File: src/rtl/per_uart_tx.sv
// Transmit-only 8N1 UART slave on xSimBus: bus-written TX FIFO, baud generator, frame FSM.
// Optional even parity bit when UART_TX_PARITY_EN is defined.
module per_uart_tx #(
  parameter int FIFO_DEPTH  = 8,
  parameter int DEFAULT_DIV = 434
) (
  input  logic        clk,
  input  logic        rst,
  input  logic [1:0]  select_as_in,
  input  logic [31:0] addr_in,
  input  logic [31:0] data_in,
  output logic [31:0] data_out,
  input  logic        rw_in,
  output logic        tx_out
);

  localparam logic [1:0]  SELECT_AS_DEVICE = 2'b01;
  localparam logic        RW_INOUT_R       = 1'b0;
  localparam logic        RW_INOUT_W       = 1'b1;
  localparam logic [31:0] ZERO_WORD        = 32'h0000_0000;
  localparam int          PTR_W            = $clog2(FIFO_DEPTH);
  localparam int          CNT_W            = PTR_W + 1;

  localparam logic [1:0]  REG_TXDATA  = 2'd0;
  localparam logic [1:0]  REG_STATUS  = 2'd1;
  localparam logic [1:0]  REG_BAUDDIV = 2'd2;

`ifdef UART_TX_PARITY_EN
  localparam logic PARITY_FLAG = 1'b1;
`else
  localparam logic PARITY_FLAG = 1'b0;
`endif

  typedef enum logic [2:0] {
    ST_IDLE   = 3'd0,
    ST_START  = 3'd1,
    ST_DATA   = 3'd2,
    ST_PARITY = 3'd3,
    ST_STOP   = 3'd4
  } state_t;

  function automatic logic even_parity(input logic [7:0] d);
    return ^d;
  endfunction

  logic [7:0]       mem_r [FIFO_DEPTH];
  logic [PTR_W-1:0] wr_ptr_r;
  logic [PTR_W-1:0] rd_ptr_r;
  logic [CNT_W-1:0] count_r;
  logic             overflow_r;
  logic [15:0]      baud_div_r;

  state_t           state_r;
  logic [7:0]       shift_r;
  logic [2:0]       bit_idx_r;
  logic [15:0]      baud_cnt_r;
  logic             parity_r;
  logic             tx_r;

  logic             wr_en_s;
  logic             rd_en_s;
  logic [1:0]       reg_sel_s;
  logic             push_req_s;
  logic             push_s;
  logic             pop_s;
  logic             full_s;
  logic             empty_s;
  logic             busy_s;
  logic             baud_zero_s;
  logic [15:0]      reload_s;
  logic [7:0]       fifo_rd_data_s;
  logic [4:0]       count_ext_s;
  logic [31:0]      status_s;
  logic             unused_s;

  assign reg_sel_s      = addr_in[3:2];
  assign wr_en_s        = (select_as_in == SELECT_AS_DEVICE) && (rw_in == RW_INOUT_W);
  assign rd_en_s        = (select_as_in == SELECT_AS_DEVICE) && (rw_in == RW_INOUT_R);
  assign push_req_s     = wr_en_s && (reg_sel_s == REG_TXDATA);
  assign full_s         = (count_r == CNT_W'(FIFO_DEPTH));
  assign empty_s        = (count_r == {CNT_W{1'b0}});
  assign push_s         = push_req_s && !full_s;
  assign busy_s         = (state_r != ST_IDLE);
  assign baud_zero_s    = (baud_cnt_r == 16'd0);
  // A divider of 0 behaves as 1 clock per bit.
  assign reload_s       = (baud_div_r == 16'd0) ? 16'd0 : (baud_div_r - 16'd1);
  assign fifo_rd_data_s = mem_r[rd_ptr_r];
  assign count_ext_s    = 5'(count_r);
  assign status_s       = {22'd0, PARITY_FLAG, count_ext_s, overflow_r, empty_s, full_s, busy_s};
  assign tx_out         = tx_r;
  assign unused_s       = ^{addr_in[31:4], addr_in[1:0], data_in[31:16]};

  // Pop decision: empty is the registered count, so a same-cycle push is seen next cycle.
  always_comb begin
    pop_s = 1'b0;
    if (!empty_s) begin
      case (state_r)
        ST_IDLE: pop_s = 1'b1;
        ST_STOP: pop_s = baud_zero_s;
        default: pop_s = 1'b0;
      endcase
    end else begin
      pop_s = 1'b0;
    end
  end

  // Bus read mux.
  always_comb begin
    data_out = ZERO_WORD;
    if (rd_en_s) begin
      case (reg_sel_s)
        REG_STATUS:  data_out = status_s;
        REG_BAUDDIV: data_out = {16'd0, baud_div_r};
        default:     data_out = ZERO_WORD;
      endcase
    end else begin
      data_out = ZERO_WORD;
    end
  end

  // FIFO storage; contents are only meaningful between the pointers.
  always_ff @(posedge clk) begin
    if (push_s) begin
      mem_r[wr_ptr_r] <= data_in[7:0];
    end
  end

  // FIFO pointers, count, sticky overflow and the baud divider register.
  always_ff @(posedge clk or negedge rst) begin
    if (!rst) begin
      wr_ptr_r   <= {PTR_W{1'b0}};
      rd_ptr_r   <= {PTR_W{1'b0}};
      count_r    <= {CNT_W{1'b0}};
      overflow_r <= 1'b0;
      baud_div_r <= 16'(DEFAULT_DIV);
    end else begin
      if (push_s) begin
        wr_ptr_r <= wr_ptr_r + {{(PTR_W-1){1'b0}}, 1'b1};
      end
      if (pop_s) begin
        rd_ptr_r <= rd_ptr_r + {{(PTR_W-1){1'b0}}, 1'b1};
      end
      case ({push_s, pop_s})
        2'b10:   count_r <= count_r + {{(CNT_W-1){1'b0}}, 1'b1};
        2'b01:   count_r <= count_r - {{(CNT_W-1){1'b0}}, 1'b1};
        default: count_r <= count_r;
      endcase
      if (push_req_s && full_s) begin
        overflow_r <= 1'b1;
      end else if (wr_en_s && (reg_sel_s == REG_STATUS) && data_in[3]) begin
        overflow_r <= 1'b0;
      end
      if (wr_en_s && (reg_sel_s == REG_BAUDDIV)) begin
        baud_div_r <= data_in[15:0];
      end
    end
  end

  // Frame FSM; the divider is sampled only at bit boundaries so a rewrite never stretches a bit.
  always_ff @(posedge clk or negedge rst) begin
    if (!rst) begin
      state_r    <= ST_IDLE;
      shift_r    <= 8'd0;
      bit_idx_r  <= 3'd0;
      baud_cnt_r <= 16'd0;
      parity_r   <= 1'b0;
      tx_r       <= 1'b1;
    end else begin
      case (state_r)
        ST_IDLE: begin
          tx_r <= 1'b1;
          if (pop_s) begin
            state_r    <= ST_START;
            shift_r    <= fifo_rd_data_s;
            parity_r   <= even_parity(fifo_rd_data_s);
            baud_cnt_r <= reload_s;
            tx_r       <= 1'b0;
          end
        end
        ST_START: begin
          if (baud_zero_s) begin
            state_r    <= ST_DATA;
            bit_idx_r  <= 3'd0;
            tx_r       <= shift_r[0];
            shift_r    <= {1'b0, shift_r[7:1]};
            baud_cnt_r <= reload_s;
          end else begin
            baud_cnt_r <= baud_cnt_r - 16'd1;
          end
        end
        ST_DATA: begin
          if (baud_zero_s) begin
            baud_cnt_r <= reload_s;
            if (bit_idx_r == 3'd7) begin
`ifdef UART_TX_PARITY_EN
              state_r <= ST_PARITY;
              tx_r    <= parity_r;
`else
              state_r <= ST_STOP;
              tx_r    <= 1'b1;
`endif
            end else begin
              bit_idx_r <= bit_idx_r + 3'd1;
              tx_r      <= shift_r[0];
              shift_r   <= {1'b0, shift_r[7:1]};
            end
          end else begin
            baud_cnt_r <= baud_cnt_r - 16'd1;
          end
        end
`ifdef UART_TX_PARITY_EN
        ST_PARITY: begin
          if (baud_zero_s) begin
            state_r    <= ST_STOP;
            tx_r       <= 1'b1;
            baud_cnt_r <= reload_s;
          end else begin
            baud_cnt_r <= baud_cnt_r - 16'd1;
          end
        end
`endif
        ST_STOP: begin
          if (baud_zero_s) begin
            if (pop_s) begin
              state_r    <= ST_START;
              shift_r    <= fifo_rd_data_s;
              parity_r   <= even_parity(fifo_rd_data_s);
              baud_cnt_r <= reload_s;
              tx_r       <= 1'b0;
            end else begin
              state_r <= ST_IDLE;
              tx_r    <= 1'b1;
            end
          end else begin
            baud_cnt_r <= baud_cnt_r - 16'd1;
          end
        end
        default: begin
          state_r <= ST_IDLE;
          tx_r    <= 1'b1;
        end
      endcase
    end
  end

endmodule

File: config.mk
export PLATFORM = asap7
export DESIGN_NAME = per_uart_tx
export DESIGN_NICKNAME = d
export VERILOG_FILES = /design/src/rtl/per_uart_tx.sv
export SDC_FILE = /design/constraint.sdc
export NUM_CORES = 1
export LEC_CHECK = 0
export BUFFER_PORTS_ARGS = -buffer_cell BUFx3_ASAP7_75t_R
export CORE_ASPECT_RATIO = 0.6
export CORE_UTILIZATION = 59
export CORNER = TC
export DETAILED_ROUTE_END_ITERATION = 10
export GPL_ROUTABILITY_DRIVEN = 0
export PLACE_DENSITY_LB_ADDON = 0.1
export SYNTH_ARGS = -nofsm -noshare
export SYNTH_HDL_FRONTEND = slang
export SYNTH_SLANG_ARGS = --single-unit
File: constraint.sdc
# times in ps, capacitances in fF
create_clock -name clk -period 390 [get_ports clk]
set_input_delay 58.5 -clock clk [delete_from_list [all_inputs] [get_ports clk]]
set_output_delay 58.5 -clock clk [all_outputs]
set_load 5 [all_outputs]
==> results_dict.tcl <==
set metrics [dict create \
    violations "hold timing" \
    route.vias.total 7291 \
    detailroute.wirelength.m3_um 888 \
    ir_worst_vdd_mv 3.58 \
    io_buffers 39 \
    fin_area_sq_um 114 \
    top_layer_used "M5" \
    power.density_mw_per_mm2 10600 \
    vias_per_cell 7.65 \
    hp-class "primary input to async pin" \
    seq_area_frac_synth_pct 39.5 \
    core_area_sq_um 170 \
    clock_skew_ps 6.50 \
    drive_gt1_share_pct 33.7 \
    crit_required_ps 332 \
    cts_buffer_depth 2 \
    nets 936 \
    cts_tree "done" \
    synthFlopType "DFFHQNx1" \
    top_level_ports 102 \
    rows 37 \
    timing.final.crit_period_ps 368 \
    rsz0062_at_grt "false" \
    hold_viol 11 \
    ys_ff_latch 122 \
    m2_length_um 814 \
    yosysMostFrequentCell "NAND2x1" \
    end_kind "output port" \
    syn_area_sq_um 103 \
    synth_top_area_share_pct 21.3 \
    dr_wl_m4_um 293 \
    cts_root_buf "BUFx4" \
    fp.dieArea_sq_um 233 \
    synth_top_area_cell "DFFASRHQNx1" \
    cts_sinks 122 \
    leakage_nw 105 \
    die_w_um 19.1 \
    area_growth_pct 10.3 \
    grt_usage_pct 11.0 \
    avgSynthCellArea_sq_um 0.133 \
    initial_core_util_pct 60.6 \
    wirelength_um 2030 \
    fin_tns_setup_ps 0 \
    holdWs_ps -2.02 \
    fmax_mhz 2720 \
    hpwl_um 1460 \
    ys_types 40 \
    gr-total-overflow 0 \
    crit_type "flip-flop to output port" \
    worstMarginPinSlew_ps 212 \
    power_mw 1.20 \
    outcome "finished, violations left" \
    cp_data_arrival_time_ps 309 \
    path_clk_slew_ps 15 \
    setup_viol 0 \
    slew_violations 0 \
    drtIter0Drc 183 \
    clock_latency_ps 85 \
    cts_htree_levels 4 \
    placed_cells 911 \
    cts_setup_buffers 0 \
    dr.pass1.iters 4 \
    drc 0 \
    grt_max_degree 61 \
    grt_pass1_wl_um 3260 \
    drv_cap 0 \
    cp-start-kind "flip-flop" \
    grt_pass1_vias 6509 \
    die_h_um 12.2 \
    placed_area_sq_um 107 \
    netlist_instances 776 \
    num_antenna_cells 0 \
    wl_per_cell_um 2.13 \
    finalCritPeriodShare_pct 94.3 \
    yosys-top-cells-count "NAND2x1, OA21x2, DFFHQNx1, INVx1, DFFASRHQNx1" \
    netlist_top_cells_area "DFFASRHQNx1, DFFHQNx1, NAND2x1, OA21x2, OA211x2" \
    ys_warn_count 1 \
    slew-limit-headroom_pct 33.7 \
    drtAntennaViolNets 0 \
    synth-async-reset-ratio_pct 47.5 \
    layoutNonFillerInstCount 953 \
    cts_buffers 17 \
    crit_fanout 9 \
]
cells in the final DEF, fill, tap and decap left out, drive strengths merged, types with 2 or more instances in the layout:
cell,Yosys,final
OA211,44,44
AND5,5,5
DFFASRHQN,58,58
TIELO,1,16
MAJ,2,2
TIEHI,1,58
OA21,80,80
OA22,9,9
AND4,20,20
OAI22,3,3
BUF,75,99
AO21,44,44
INV,64,71
AND2,13,13
XOR2,3,3
AO221,4,4
AOI22,2,2
AOI21,17,17
NAND3,10,10
AO32,4,4
DFFHQN,64,64
OAI21,7,7
XNOR2,22,22
AND3,19,19
NAND2,112,112
NOR2,46,46
OR2,9,9
OR3,26,26
OR4,8,8
layout make-up:
cell class | count | area (sq um)
fillers | 874 | 56.3
multi-input cells | 513 | 53.0
flip-flops and latches | 122 | 40.6
repair buffers | 74 | 6.39
clock buffers | 25 | 4.80
tie cells | 74 | 3.24
inverters | 64 | 2.80
well taps | 74 | 2.16
clock inverters | 7 | 0.612
worst max-delay path, stage by stage (launching register included):
cell and delay (ps):
DFFASRHQNx1 71, BUFx3 35, AND3x2 48, OA22x2 30, NOR2x1 10, BUFx3 29
path summary, 6_finish.rpt:
path	slack [ps]	cells past startpoint	startpoint	endpoint
max	22	5	state_r[0]$_DFFE_PN0P_	data_out[0]
min	-2	1	rst	baud_cnt_r[8]$_DFFE_PN0P_
max reg2reg	25	9	count_r[0]$_DFFE_PN0P_	count_r[2]$_DFFE_PN0P_
min reg2reg	57	1	shift_r[1]$_DFFE_PN0P_	shift_r[1]$_DFFE_PN0P_
max in group asynchronous	277	1	rst	baud_div_r[8]$_DFFE_PN1P_
min in group clk	4	2	data_in[2]	baud_div_r[2]$_DFFE_PN0P_
kinds of logic after synthesis:
family | Yosys count | share of synthesized area (%)
AO/OA/AOI/OAI | 216 | 22.7
XOR/XNOR | 25 | 3.89
adder cells (fa/ha/maj) | 3 | 0.453
buffers and inverters | 139 | 9.03
flip-flops | 122 | 39.5
other | 2 | 0.0849
AND/OR/NAND/NOR | 269 | 24.3
report_power, final:
group	switching [mW]	internal (mW)	total, mW
sequential	0.0811	0.454	0.535
clock	0.159	0.259	0.419
combinational	0.108	0.143	0.251
sequential cells by signal, summed over array words and instances (netlist names):
name	flops
state_r	3
baud_div_r	16
overflow_r	1
tx_out	1
rd_ptr_r	3
baud_cnt_r	16
wr_ptr_r	3
count_r	4
shift_r	8
mem_r	64
bit_idx_r	3
metal layers:
metal	track usage, %	up-vias
M1	-	2725
M2	28.4	3984
M3	19.5	536
M4	4.25	46
M5	2.18	0
M6	0	0
M7	0	-
stage by stage:
step           utilization (%)  setup slack [ps]  hold WS [ps]
2_1_floorplan                -              34.3          31.8
3_3_place_gp              63.2              41.6          56.8
3_5_place_dp              63.2              34.0          57.2
4_1_cts                   66.9              9.00          4.02
5_1_grt                   66.9              12.7         0.848
6_report                  66.9              22.3         -2.02
what timing repair did:
action / CTS / global route
hold endpoints to repair: 9 / 0
gates resized for setup: 0 / 1
hold buffers: 10 / 0
endpoints found under the setup margin: 0 / 1
No activity file was read; power rests on OpenSTA's default activity.
